===== config.mk =====
export PLATFORM = ihp-sg13g2
export DESIGN_NAME = tetris_input_frontend
export DESIGN_NICKNAME = d
export VERILOG_FILES = /design/src/rtl/tetris_pkg.sv /design/src/rtl/tetris_input_frontend_btn_debounce.sv /design/src/rtl/tetris_input_frontend.sv
export SDC_FILE = /design/constraint.sdc
export NUM_CORES = 1
export LEC_CHECK = 0
export BUFFER_PORTS_ARGS = -buffer_cell sg13g2_buf_4
export CORE_MARGIN = 24
export CORE_UTILIZATION = 55
export DETAILED_ROUTE_END_ITERATION = 12
export GPL_TIMING_DRIVEN = 0
export PLACE_DENSITY = 0.76
export SLEW_MARGIN = 25
export SYNTH_ARGS = -nofsm -noshare
export SYNTH_HDL_FRONTEND = slang
export SYNTH_SLANG_ARGS = --single-unit

===== constraint.sdc =====
create_clock -name clk -period 1.7 [get_ports clk]
set_clock_uncertainty 0.15 [all_clocks]
set_input_delay 0 -clock clk [delete_from_list [all_inputs] [get_ports clk]]
set_output_delay 0 -clock clk [all_outputs]
set_load 0.01 [all_outputs]

===== src/rtl/tetris_pkg.sv =====
// Shared definitions for the Tetris input front end: piece codes, LFSR/rotation
// widths, button indices and the LFSR/piece helper functions.
package tetris_pkg;

    localparam int LFSR_W  = 8;
    localparam int ROT_W   = 2;
    localparam int PIECE_W = 3;
    localparam int NUM_BTN = 4;

    localparam logic [LFSR_W-1:0] LFSR_SEED_DEFAULT = 8'hE1;

    // Bit positions of the buttons in the packed button/pulse vectors.
    localparam int BTN_DOWN   = 3;
    localparam int BTN_RIGHT  = 2;
    localparam int BTN_LEFT   = 1;
    localparam int BTN_ROTATE = 0;

    typedef enum logic [PIECE_W-1:0] {
        PIECE_I = 3'd0,
        PIECE_O = 3'd1,
        PIECE_T = 3'd2,
        PIECE_Z = 3'd3,
        PIECE_S = 3'd4,
        PIECE_L = 3'd5,
        PIECE_J = 3'd6
    } piece_t;

    // x^8 + x^6 + x^5 + x^4 + 1, Fibonacci form, shifting left.
    function automatic logic [LFSR_W-1:0] lfsr_step(input logic [LFSR_W-1:0] q);
        return {q[6:0], q[7] ^ q[5] ^ q[4] ^ q[3]};
    endfunction

    // Code 7 is not a piece; fold it onto O.
    function automatic piece_t piece_from_bits(input logic [PIECE_W-1:0] b);
        return (b == 3'b111) ? PIECE_O : piece_t'(b);
    endfunction

endpackage


===== src/rtl/tetris_input_frontend_btn_debounce.sv =====
// One push-button conditioner: two-flop synchroniser, debounce, press pulse and,
// when TETRIS_INPUT_AUTO_REPEAT_EN is defined, hold-to-repeat pulses.
module btn_debounce
    import tetris_pkg::*;
#(
    parameter int DEBOUNCE_CYCLES = 500000
`ifdef TETRIS_INPUT_AUTO_REPEAT_EN
    ,
    parameter bit REPEAT_EN     = 1'b1,
    parameter int REPEAT_DELAY  = 25000000,
    parameter int REPEAT_PERIOD = 5000000
`endif
) (
    input  logic clk,
    input  logic reset_n,
    input  logic btn,
    output logic pulse
);

    localparam int CW = (DEBOUNCE_CYCLES > 1) ? $clog2(DEBOUNCE_CYCLES) : 1;
    localparam logic [CW-1:0] CNT_LAST = CW'(DEBOUNCE_CYCLES - 1);

    logic          sync1;
    logic          sync2;
    logic [1:0]    flush;
    logic          stable;
    logic          stable_d;
    logic          blocked;
    logic [CW-1:0] cnt;
    logic          press;
    logic          fire;

    // A level that was stable-high when reset hit keeps the button blocked until
    // a debounced release is seen; flush waits for the synchroniser to refill.
    assign press = stable & ~stable_d & ~blocked;

    always_ff @(posedge clk) begin
        if (!reset_n) begin
            sync1    <= 1'b0;
            sync2    <= 1'b0;
            flush    <= 2'b00;
            stable   <= 1'b0;
            stable_d <= 1'b0;
            cnt      <= '0;
            blocked  <= blocked | stable;
        end else begin
            sync1    <= btn;
            sync2    <= sync1;
            flush    <= {flush[0], 1'b1};
            stable_d <= stable;
            if (sync2 == stable) begin
                cnt <= '0;
            end else if (cnt == CNT_LAST) begin
                stable <= sync2;
                cnt    <= '0;
            end else begin
                cnt <= cnt + 1'b1;
            end
            if (flush[1] && !stable && !sync2) begin
                blocked <= 1'b0;
            end
        end
    end

`ifdef TETRIS_INPUT_AUTO_REPEAT_EN
    localparam int RMAX = (REPEAT_DELAY > REPEAT_PERIOD) ? REPEAT_DELAY : REPEAT_PERIOD;
    localparam int RW   = (RMAX > 1) ? $clog2(RMAX) : 1;
    localparam logic [RW-1:0] DELAY_LAST  = RW'(REPEAT_DELAY - 1);
    localparam logic [RW-1:0] PERIOD_LAST = RW'(REPEAT_PERIOD - 1);

    logic [RW-1:0] rpt_cnt;
    logic          rpt_active;
    logic          rpt_first;
    logic          rpt_due;
    logic          rpt_fire;

    assign rpt_due  = (rpt_cnt == (rpt_first ? DELAY_LAST : PERIOD_LAST));
    assign rpt_fire = REPEAT_EN && rpt_active && stable && rpt_due;

    always_ff @(posedge clk) begin
        if (!reset_n || !REPEAT_EN || !stable) begin
            rpt_active <= 1'b0;
            rpt_first  <= 1'b0;
            rpt_cnt    <= '0;
        end else if (press) begin
            rpt_active <= 1'b1;
            rpt_first  <= 1'b1;
            rpt_cnt    <= '0;
        end else if (rpt_active) begin
            if (rpt_due) begin
                rpt_first <= 1'b0;
                rpt_cnt   <= '0;
            end else begin
                rpt_cnt <= rpt_cnt + 1'b1;
            end
        end
    end

    assign fire = press | rpt_fire;
`else
    assign fire = press;
`endif

    always_ff @(posedge clk) begin
        if (!reset_n) begin
            pulse <= 1'b0;
        end else begin
            pulse <= fire;
        end
    end

endmodule


===== src/rtl/tetris_input_frontend.sv =====
// Tetris input front end: four conditioned buttons plus a free-running 8-bit LFSR.
// Define TETRIS_INPUT_AUTO_REPEAT_EN to add hold-to-repeat on down/left/right.
module tetris_input_frontend
    import tetris_pkg::*;
#(
    parameter int                 DEBOUNCE_CYCLES = 500000,
    parameter logic [LFSR_W-1:0]  LFSR_SEED       = LFSR_SEED_DEFAULT
`ifdef TETRIS_INPUT_AUTO_REPEAT_EN
    ,
    parameter int                 REPEAT_DELAY    = 25000000,
    parameter int                 REPEAT_PERIOD   = 5000000
`endif
) (
    input  logic               clk,
    input  logic               reset_n,
    input  logic               down_btn,
    input  logic               right_btn,
    input  logic               left_btn,
    input  logic               rotate_btn,
    output logic               down_pulse,
    output logic               right_pulse,
    output logic               left_pulse,
    output logic               rotate_pulse,
    output logic               any_pulse,
    output logic [LFSR_W-1:0]  lfsr_out,
    output logic [PIECE_W-1:0] random_piece,
    output logic [ROT_W-1:0]   random_rotate
);

    logic [NUM_BTN-1:0] raw;
    logic [NUM_BTN-1:0] pulses;
    logic [LFSR_W-1:0]  lfsr;

    assign raw = {down_btn, right_btn, left_btn, rotate_btn};

    for (genvar i = 0; i < NUM_BTN; i++) begin : g_btn
        btn_debounce #(
            .DEBOUNCE_CYCLES (DEBOUNCE_CYCLES)
`ifdef TETRIS_INPUT_AUTO_REPEAT_EN
            ,
            .REPEAT_EN       (i != BTN_ROTATE),
            .REPEAT_DELAY    (REPEAT_DELAY),
            .REPEAT_PERIOD   (REPEAT_PERIOD)
`endif
        ) u_btn (
            .clk     (clk),
            .reset_n (reset_n),
            .btn     (raw[i]),
            .pulse   (pulses[i])
        );
    end

    assign down_pulse   = pulses[BTN_DOWN];
    assign right_pulse  = pulses[BTN_RIGHT];
    assign left_pulse   = pulses[BTN_LEFT];
    assign rotate_pulse = pulses[BTN_ROTATE];
    assign any_pulse    = |pulses;

    // The all-zero lock-up state is unreachable normally; recover from upsets.
    always_ff @(posedge clk) begin
        if (!reset_n) begin
            lfsr <= LFSR_SEED;
        end else if (lfsr == '0) begin
            lfsr <= LFSR_SEED;
        end else begin
            lfsr <= lfsr_step(lfsr);
        end
    end

    assign lfsr_out      = lfsr;
    assign random_piece  = piece_from_bits(lfsr[2:0]);
    assign random_rotate = lfsr[7:6];

endmodule


==> impl_metrics.env, run 1 <==
export IMPL_status="complete, but fails checks"
export IMPL_violations="max-fanout violations"
export IMPL_seq_area_frac_synth_pct=58.9
export IMPL_timing_final_ws_setup_ns=0.0879
export IMPL_antennaDiodeCount=0
export IMPL_dp_hpwl_mm=9.38
export IMPL_die_area_um2=31300
export IMPL_routabilityCongestion=0.478
export IMPL_die_h_um=177
export IMPL_hold_viol=0
export IMPL_placed_area_um2=10400
export IMPL_port_buffers=23
export IMPL_critical_path_class="reg2reg"
export IMPL_areaGrowthSynthToFinish_pct=19.5
export IMPL_drv_fanout=1
export IMPL_synth_comb_area_leader="simple AND/OR/NAND/NOR gates"
export IMPL_cts_made_buffers=17
export IMPL_fp_coreArea_um2=16000
export IMPL_finalCriticalPeriod_ns=1.61
export IMPL_power_internal_uw=4290
export IMPL_yosys_area_top_type="dfrbpq_1"
export IMPL_drive_above_1_share_pct=10.9
export IMPL_clock_power_share_pct=26.2
export IMPL_final_area_um2=10900
export IMPL_drt_pass1_iterations=4
export IMPL_setup_viol=0
export IMPL_max_cap_viol_count=0
export IMPL_vias_per_cell=5.20
export IMPL_p_seq_share_pct=71.2
export IMPL_grt_antenna_before_repair=0
export IMPL_clockRootBuffer="buf_4"
export IMPL_cp_start_kind="flip-flop"
export IMPL_cts_tree="done"
export IMPL_first_iter_violations=127
export IMPL_synth_simple_area_share_pct=22.9
export IMPL_instances_no_fill=659
export IMPL_syn_area_um2=9150
export IMPL_worstPathCellList="and4_1 > buf_2 > and2_1 > buf_2 > and4_1 > or2_1 > buf_4 > buf_4 > buf_4 > buf_4 > nor2_1"
export IMPL_grt_max_degree=17
export IMPL_relSlewSlack_pct=86.8
export IMPL_critPathMostFrequentCell="buf_4"
export IMPL_die_x_um=177
export IMPL_period_share_pct=94.8
export IMPL_clk_latency_ns=0.33
export IMPL_drt_total_wl_mm=12.4
export IMPL_n_fill_cell=747
export IMPL_max_freq_mhz=620
export IMPL_critPathMaxStageDelay_ns=0.20
export IMPL_wl_per_cell_um=18.9
export IMPL_setup_tns_final_ns=0
export IMPL_synth_compound_area_share_pct=1.79
export IMPL_hold_path_class="in2reg"
export IMPL_fin_nets=665
export IMPL_synth_most_common_cell="dfrbpq_1"
export IMPL_cts_htree_levels=4
export IMPL_crit_family="buffers and inverters"
export IMPL_critPathMaxFanout=8
export IMPL_clockBufferDepth=2
export IMPL_ant_nets=0
export IMPL_netlist_top_cells_count="dfrbpq_1, nor2_1, xor2_1, xnor2_1, nand2_1"
export IMPL_synth_avg_cell_area_um2=18.8
export IMPL_synth_distinct_cells=28
export IMPL_num_vias=3427
export IMPL_arrival_ns=1.68
export IMPL_grtUsageTotal_pct=5.68
export IMPL_dp_slack_ns=-0.148
export IMPL_swShare_pct=13.5
export IMPL_grt_pass1_wl_mm=21.0
export IMPL_num_rows=33
export IMPL_synth_mux_area_share_pct=0.198
export IMPL_crit_buf_inv=6
export IMPL_drv_slew=0
export IMPL_power_leakage_uw=0.374
export IMPL_synth_area_leaders="dfrbpq_1, xor2_1, nor2_1"
export IMPL_grt_ovfl_total=0
export IMPL_end_kind="flip-flop"
export IMPL_num_tap_cells=0
export IMPL_initial_utilization_pct=57.0
export IMPL_combPwrFrac_pct=2.6
export IMPL_synth_xor_area_share_pct=12.2
export IMPL_cts_sinks=110
export IMPL_io_pins=24
export IMPL_required_ns=1.77
export IMPL_ir_drop_mv=5.62
export IMPL_synth_top_area_share_pct=58.9
export IMPL_p_per_area_nw_per_um2=453
export IMPL_tightest_slew_ns=0.331
export IMPL_synth_ff_latch_count=110
export IMPL_p_switching_uw=671
export IMPL_synthFlopType="dfrbpq_1"
export IMPL_yosysWarnings=1
export IMPL_place_inst=630
export IMPL_crit_slowest_cell="dfrbpq_2"
export IMPL_grt_pass1_vias=3512
export IMPL_netlist_instances=487
export IMPL_drc=0
export IMPL_rsz0062_at_grt="no"
export IMPL_path_clk_slew_ns=0.04
[state kept, by name, indices dropped and copies added (netlist names)]
name and flops:
g_btn.u_btn.sync2 4, g_btn.u_btn.cnt 76, g_btn.u_btn.flush 2, g_btn.u_btn.sync1 4
g_btn.u_btn.stable 4, g_btn.u_btn.stable_d 4, lfsr_out 8, g_btn.u_btn.pulse 4
g_btn.u_btn.blocked 4
[power groups by stage]
stage	logic [uW]	registers, uW	clock network (uW)
after global placement	107	3570	0
after floorplan	64.1	3570	0
final	128	3530	1300
after detailed placement	114	3570	0
after global routing	144	3530	1430
after CTS	124	3530	1340
[area by class of cell]
type                    instances  area, um^2  area share (%)
flip-flops and latches        110        5400            49.4
multi-input cells             331        3400            31.1
tie cells                     110         798            7.30
repair buffers                 44         577            5.28
clock buffers                  17         392            3.59
plain buffers                  27         258            2.36
inverters                      18        98.0           0.896
clock inverters                 2        10.9          0.0996
[cells in the final DEF (no fill, tap or decap)]
| cell type | count |
|---|---|
| nor3_1 | 4 |
| nor2_2 | 4 |
| buf_4 | 32 |
| dlygate4sd3_1 | 6 |
| xor2_1 | 45 |
| buf_8 | 17 |
| and3_1 | 6 |
| dfrbpq_2 | 4 |
| buf_1 | 20 |
| nor4_1 | 15 |
| xnor2_1 | 32 |
| and4_2 | 1 |
| tiehi | 110 |
| or3_1 | 2 |
| nand3b_1 | 1 |
| mux2_1 | 1 |
| and2_1 | 24 |
| nor2_1 | 83 |
| nand2b_1 | 11 |
| buf_2 | 13 |
| nor4_2 | 1 |
| o21ai_1 | 6 |
| nand3_1 | 25 |
| or4_1 | 1 |
| nand2_1 | 28 |
| a21oi_1 | 12 |
| inv_1 | 20 |
| and4_1 | 9 |
| dfrbpq_1 | 106 |
| or2_1 | 3 |
| nand4_1 | 17 |
[tightest hold or removal path: cells and delay by family]
kind,cells,cell delay (ns)
simple gates,1,0.06
buf+inv,2,0.43
[final timing paths]
check,start,endpoint,slack (ns),cells past startpoint
min,left_btn,g_btn[1].u_btn.sync1,0.05,3
min reg2reg,g_btn[2].u_btn.stable_d,g_btn[2].u_btn.pulse,0.10,1
max reg2reg,g_btn[0].u_btn.cnt[2],g_btn[0].u_btn.cnt[16],0.09,11
max,g_btn[0].u_btn.cnt[2],g_btn[0].u_btn.cnt[16],0.09,11
[repair_timing]
item	CTS	global route
endpoints found under the hold margin	10	0
pin swaps	0	2
gates cloned	0	0
gates resized for setup	7	11
hold buffers	6	0
setup buffers	0	4
endpoints found under the setup margin	24	32
[layer usage]
layer	wire length [um]	vias to the layer above	global-route usage, %
Metal5	0	-	0
Metal4	146	0	0
Metal3	4760	34	8.17
Metal2	7540	1480	15.4
Metal1	-	1913	-
[kinds of logic (layout without fill, tap and decap cells)]
family,after synthesis,after routing
XOR/XNOR,77,77
multiplexers,1,1
AND/OR/NAND/NOR,235,235
flip-flops,110,110
buffers and inverters,45,108
other,1,110
AO/OA/AOI/OAI,18,18
[per-stage QoR]
stage / hold WS, ns / utilization, % / total power, uW
global route: 0.0234 / 68.1 / 5110
CTS: 0.0327 / 67.7 / 4990
global placement: -0.0518 / 64.0 / 3670
detailed placement: -0.0502 / 64.5 / 3680
floorplan: -0.118 / - / 3630
finish: 0.0479 / 68.1 / 4960
No activity file was read; power rests on OpenSTA's default activity.
==> inputs of run 2 (changes only) <==
--- a/config.mk
+++ b/config.mk
@@ -11,6 +11,7 @@
 export DETAILED_ROUTE_END_ITERATION = 12
 export GPL_TIMING_DRIVEN = 0
 export PLACE_DENSITY = 0.76
+export SETUP_SLACK_MARGIN = 0.1
 export SLEW_MARGIN = 25
 export SYNTH_ARGS = -nofsm -noshare
 export SYNTH_HDL_FRONTEND = slang
==> run 2 against run 1 <==
The flow still finishes with violations (max-fanout violations). Sequential power is essentially flat. Critical endpoint unchanged. Clock power is essentially flat. Combinational power is essentially flat. Design area grew 1.2%. Via count grew 0.20%. Critical path type unchanged. Largest power group unchanged.
==> impl_metrics.env, run 2 (synthesized netlist as in run 1, its figures left out) <==
export IMPL_status="complete, but fails checks"
export IMPL_violations="max-fanout violations"
export IMPL_rrSetupSlack_ns=0.17
export IMPL_cp_start_kind="flip-flop"
export IMPL_areaGrowthSynthToFinish_pct=21.0
export IMPL_antennaDiodeCount=0
export IMPL_ant_nets=0
export IMPL_num_rows=33
export IMPL_hold_viol=0
export IMPL_dp_slack_ns=-0.148
export IMPL_io_pins=24
export IMPL_clk_latency_ns=0.33
export IMPL_hold_path_class="in2reg"
export IMPL_crit_cells=11
export IMPL_drc=0
export IMPL_num_tap_cells=0
export IMPL_critPathMaxFanout=8
export IMPL_grt_antenna_before_repair=0
export IMPL_drv_fanout=1
export IMPL_n_fill_cell=734
export IMPL_final_area_um2=11100
export IMPL_timing_final_ws_setup_ns=0.169
export IMPL_regMostFlops="g_btn.u_btn.cnt"
export IMPL_ir_drop_mv=6.10
export IMPL_end_kind="flip-flop"
export IMPL_p_per_area_nw_per_um2=448
export IMPL_tightest_slew_ns=0.343
export IMPL_drive_above_1_share_pct=11.7
export IMPL_clockBufferDepth=2
export IMPL_grt_pass1_wl_mm=21.0
export IMPL_critPathMaxStageDelay_ns=0.20
export IMPL_cts_tree="done"
export IMPL_die_h_um=177
export IMPL_worst_r2r_cell_count=11
export IMPL_r2r_start="g_btn[0].u_btn.cnt[2]"
export IMPL_drv_slew=0
export IMPL_first_iter_violations=121
export IMPL_grt_ovfl_total=0
export IMPL_required_ns=1.77
export IMPL_dp_hpwl_mm=9.38
export IMPL_clockRootBuffer="buf_4"
export IMPL_crit_family="simple AND/OR/NAND/NOR gates"
export IMPL_whs_ns=0.0485
export IMPL_crit_end="g_btn[0].u_btn.cnt[16]"
export IMPL_final_cell_mix="tiehi, dfrbpq_1, nor2_1"
export IMPL_num_vias=3434
export IMPL_grtUsageTotal_pct=5.70
export IMPL_arrival_ns=1.60
export IMPL_wl_per_cell_um=18.9
export IMPL_die_area_um2=31300
export IMPL_max_freq_mhz=653
export IMPL_critPathMostFrequentCell="buf_8"
export IMPL_grt_max_degree=17
export IMPL_cts_sinks=110
export IMPL_initial_utilization_pct=57.0
export IMPL_power_leakage_uw=0.369
export IMPL_drt_pass1_iterations=4
export IMPL_worstPathCellList="and4_1 > buf_2 > and2_1 > buf_8 > and4_1 > or2_1 > buf_4 > buf_4 > buf_8 > buf_8 > nor2_1"
export IMPL_cts_htree_levels=4
export IMPL_crit_buf_inv=6
export IMPL_cts_made_buffers=17
export IMPL_max_cap_viol_count=0
export IMPL_vias_per_cell=5.14
export IMPL_largest_register_ffs=76
export IMPL_rsz0062_at_grt="no"
export IMPL_final_common_cell="tiehi"
export IMPL_crit_slowest_cell="dfrbpq_2"
export IMPL_fp_coreArea_um2=16000
export IMPL_port_buffers=23
export IMPL_path_clk_slew_ns=0.04
export IMPL_finalCriticalPeriod_ns=1.53
export IMPL_period_share_pct=90.1
export IMPL_crit_start="g_btn[0].u_btn.cnt[2]"
export IMPL_routabilityCongestion=0.478
export IMPL_critical_path_class="reg2reg"
export IMPL_setup_viol=0
export IMPL_placed_area_um2=10400
export IMPL_relSlewSlack_pct=86.3
export IMPL_drt_total_wl_mm=12.6
export IMPL_grt_pass1_vias=3527
export IMPL_die_x_um=177
export IMPL_reg2reg_to="g_btn[0].u_btn.cnt[16]"
export IMPL_fin_util_pct=69.0
export IMPL_fin_nets=674
==> run 2: changes by cell type in the layout (fill, tap and decap cells not counted), sizes merged <==
cell / previous run / this run
buf: 82 / 91
==> run 2: power by group <==
group	switching (uW)	internal, uW
logic	71.7	59.5
clock network	586	713
registers	14.1	3520
total	672	4290
==> run 2: how the worst min path moves through the flow <==
stage                     cells after the start                      end       from  slack, ns
after floorplan                               0  g_btn[0].u_btn.flush[0]    reset_n      -0.12
after global placement                        1  g_btn[0].u_btn.flush[0]    reset_n      -0.05
after CTS                                     3     g_btn[2].u_btn.sync1  right_btn       0.03
after detailed placement                      1  g_btn[0].u_btn.flush[0]    reset_n      -0.05
after global routing                          3     g_btn[1].u_btn.sync1   left_btn       0.02
final                                         3     g_btn[1].u_btn.sync1   left_btn       0.05
==> run 2: cell type report <==
cell class                      instances  area (um^2)  share of cell area, %
Buffer                                 27          298                   2.69
Clock buffer                           17          392                   3.54
Clock inverter                          2         10.9                 0.0984
Inverter                               18         98.0                  0.885
Multi-Input combinational cell        331         3400                   30.7
Sequential cell                       110         5400                   48.8
Tie cell                              110          798                   7.21
Timing Repair Buffer                   53          666                   6.02
==> run 2: tightest hold or removal path, stage by stage <==
cell,delay (ns)
dlygate4sd3_1,0.36
buf_4,0.07
and2_1,0.06
==> run 2: what timing repair did <==
item                       4_1_cts  5_1_grt
setup buffers                    5        8
hold buffers                     6        0
resized for setup               15       14
hold endpoints to repair        10        0
pin swaps                        1        5
setup endpoints to repair       34       35
==> run 2: per-layer routing <==
layer	track usage [%]	vias up	wire (um)	part of all wire, %
Metal5	0	-	0	0
Metal4	0	0	104	0.83
Metal3	8.17	26	4770	38
Metal2	15.5	1476	7730	61
Metal1	-	1932	-	-
==> run 2: stage by stage <==
stage / instances / TNS [ns] / power (uW)
after floorplan: 596 / 0 / 3630
after global placement: 619 / 0 / 3670
after detailed placement: 630 / -1.75 / 3680
after CTS: 660 / 0 / 4990
after global routing: 668 / 0 / 5110
final: 668 / 0 / 4960
==> inputs of run 3 (changes only) <==
--- a/config.mk
+++ b/config.mk
@@ -5,12 +5,12 @@
 export SDC_FILE = /design/constraint.sdc
 export NUM_CORES = 1
 export LEC_CHECK = 0
-export BUFFER_PORTS_ARGS = -buffer_cell sg13g2_buf_4
 export CORE_MARGIN = 24
 export CORE_UTILIZATION = 55
 export DETAILED_ROUTE_END_ITERATION = 12
+export DONT_BUFFER_PORTS = 1
 export GPL_TIMING_DRIVEN = 0
-export PLACE_DENSITY = 0.76
+export PLACE_DENSITY = 0.74
 export SETUP_SLACK_MARGIN = 0.1
 export SLEW_MARGIN = 25
 export SYNTH_ARGS = -nofsm -noshare
==> run 3 against run 2 <==
The run still ends with max-fanout violations unresolved. Clock power barely moved. First-iteration DRC count is 53% higher. Fmax up 0.69%. Combinational power down 22%. Sequential share of layout area grew 0.91 points. Critical path type unchanged. Highest routed layer unchanged.
==> impl_metrics.env, run 3 (synthesized netlist as in run 1, its figures left out) <==
export IMPL_status="complete, but fails checks"
export IMPL_violations="max-fanout violations"
export IMPL_vias_per_cell=5.15
export IMPL_power_leakage_uw=0.379
export IMPL_cts_htree_levels=4
export IMPL_drive_above_1_share_pct=7.94
export IMPL_n_fill_cell=733
export IMPL_port_buffers=0
export IMPL_period_share_pct=89.4
export IMPL_initial_utilization_pct=57.0
export IMPL_place_inst=607
export IMPL_grt_pass1_wl_mm=19.8
export IMPL_final_area_um2=10900
export IMPL_die_area_um2=31300
export IMPL_hp_start="g_btn[2].u_btn.stable_d"
export IMPL_rsz0062_at_grt="yes"
export IMPL_r2r_start="g_btn[0].u_btn.cnt[2]"
export IMPL_holdPathStages=1
export IMPL_ir_drop_mv=5.64
export IMPL_final_cell_mix="tiehi, dfrbpq_1, nor2_1"
export IMPL_die_h_um=177
export IMPL_die_x_um=177
export IMPL_drv_fanout=1
export IMPL_grt_max_degree=17
export IMPL_clk_latency_ns=0.33
export IMPL_critical_path_class="reg2reg"
export IMPL_max_cap_viol_count=0
export IMPL_grt_ovfl_total=0
export IMPL_cts_tree="done"
export IMPL_critPathMaxFanout=8
export IMPL_first_iter_violations=185
export IMPL_cp_start_kind="flip-flop"
export IMPL_clockRootBuffer="buf_4"
export IMPL_largest_register_ffs=76
export IMPL_max_freq_mhz=658
export IMPL_crit_start="g_btn[0].u_btn.cnt[2]"
export IMPL_drt_pass1_iterations=4
export IMPL_required_ns=1.77
export IMPL_drc=0
export IMPL_fp_coreArea_um2=16000
export IMPL_worst_r2r_cell_count=11
export IMPL_dp_hpwl_mm=8.74
export IMPL_power_uw=4920
export IMPL_end_kind="flip-flop"
export IMPL_route_metal4_wl_um=131
export IMPL_drt_metal2_wl_mm=7.16
export IMPL_setup_viol=0
export IMPL_num_tap_cells=0
export IMPL_num_rows=33
export IMPL_drt_total_wl_mm=12.1
export IMPL_areaGrowthSynthToFinish_pct=18.7
export IMPL_fin_nets=661
export IMPL_dr_wl_metal3_mm=4.77
export IMPL_routabilityCongestion=0.485
export IMPL_clockBufferDepth=2
export IMPL_num_vias=3374
export IMPL_finalCriticalPeriod_ns=1.52
export IMPL_grt_pass1_vias=3470
export IMPL_tightest_slew_ns=0.373
export IMPL_final_common_cell="tiehi"
export IMPL_grtUsageTotal_pct=5.37
export IMPL_wl_per_cell_um=18.4
export IMPL_cts_made_buffers=17
export IMPL_grt_antenna_before_repair=0
export IMPL_drv_slew=0
export IMPL_ant_nets=0
export IMPL_regMostFlops="g_btn.u_btn.cnt"
export IMPL_path_clk_slew_ns=0.04
export IMPL_placed_area_um2=10000
export IMPL_whs_ns=0.101
export IMPL_cts_sinks=110
export IMPL_io_pins=24
export IMPL_relSlewSlack_pct=85.1
export IMPL_hold_viol=0
export IMPL_p_per_area_nw_per_um2=453
export IMPL_instances_no_fill=655
export IMPL_antennaDiodeCount=0
export IMPL_hold_path_class="reg2reg"
export IMPL_dr_max_layer_used="Metal4"
export IMPL_arrival_ns=1.59
-- run 3: what timing repair did --
item | CTS | global route
pin swaps | 2 | 6
setup endpoints to repair | 35 | 34
resized for setup | 14 | 15
setup buffers | 3 | 16
hold buffers | 10 | 0
endpoints found under the hold margin | 24 | 0
gates cloned | 0 | 0
-- run 3: path summary, 6_finish.rpt --
path,to,slack [ns]
worst min register to register,g_btn[2].u_btn.pulse,0.10
worst min-delay path,g_btn[2].u_btn.pulse,0.10
worst max-delay path,g_btn[0].u_btn.cnt[16],0.18
worst max register to register,g_btn[0].u_btn.cnt[16],0.18
-- run 3: metrics by stage --
step	utilization [%]	setup slack, ns	TNS [ns]
6_report	67.7	0.179	0
5_1_grt	67.7	0.0793	0
4_1_cts	66.4	0.101	0
3_5_place_dp	62.4	-0.128	-1.91
3_3_place_gp	61.9	0.232	0
2_1_floorplan	-	0.372	0
-- run 3: critical path: stages (launching register included) --
cell,delay (ns)
dfrbpq_2,0.21
and4_1,0.18
buf_8,0.08
and2_1,0.10
buf_8,0.08
and4_1,0.15
or2_1,0.09
buf_4,0.09
buf_8,0.08
buf_4,0.09
buf_8,0.08
nor2_1,0.04
-- run 3: layout make-up --
cell class,instances,area (um^2),area share (%)
flip-flops and latches,110,5400,49.7
multi-input cells,331,3410,31.4
tie cells,110,798,7.35
repair buffers,40,461,4.24
clock buffers,17,392,3.61
plain buffers,27,287,2.64
inverters,18,98.0,0.902
clock inverters,2,10.9,0.100
-- run 3: where the power goes --
| part | internal [uW] | switching [uW] |
|---|---|---|
| logic | 40.9 | 60.6 |
| registers | 3520 | 17.3 |
| clock network | 714 | 571 |
| total | 4270 | 649 |
-- run 3: per-layer routing --
metal   vias up  global-route usage, %
Metal5        -                      0
Metal1     1912                      -
Metal3       29                   7.98
Metal4        0                      0
Metal2     1433                   14.2
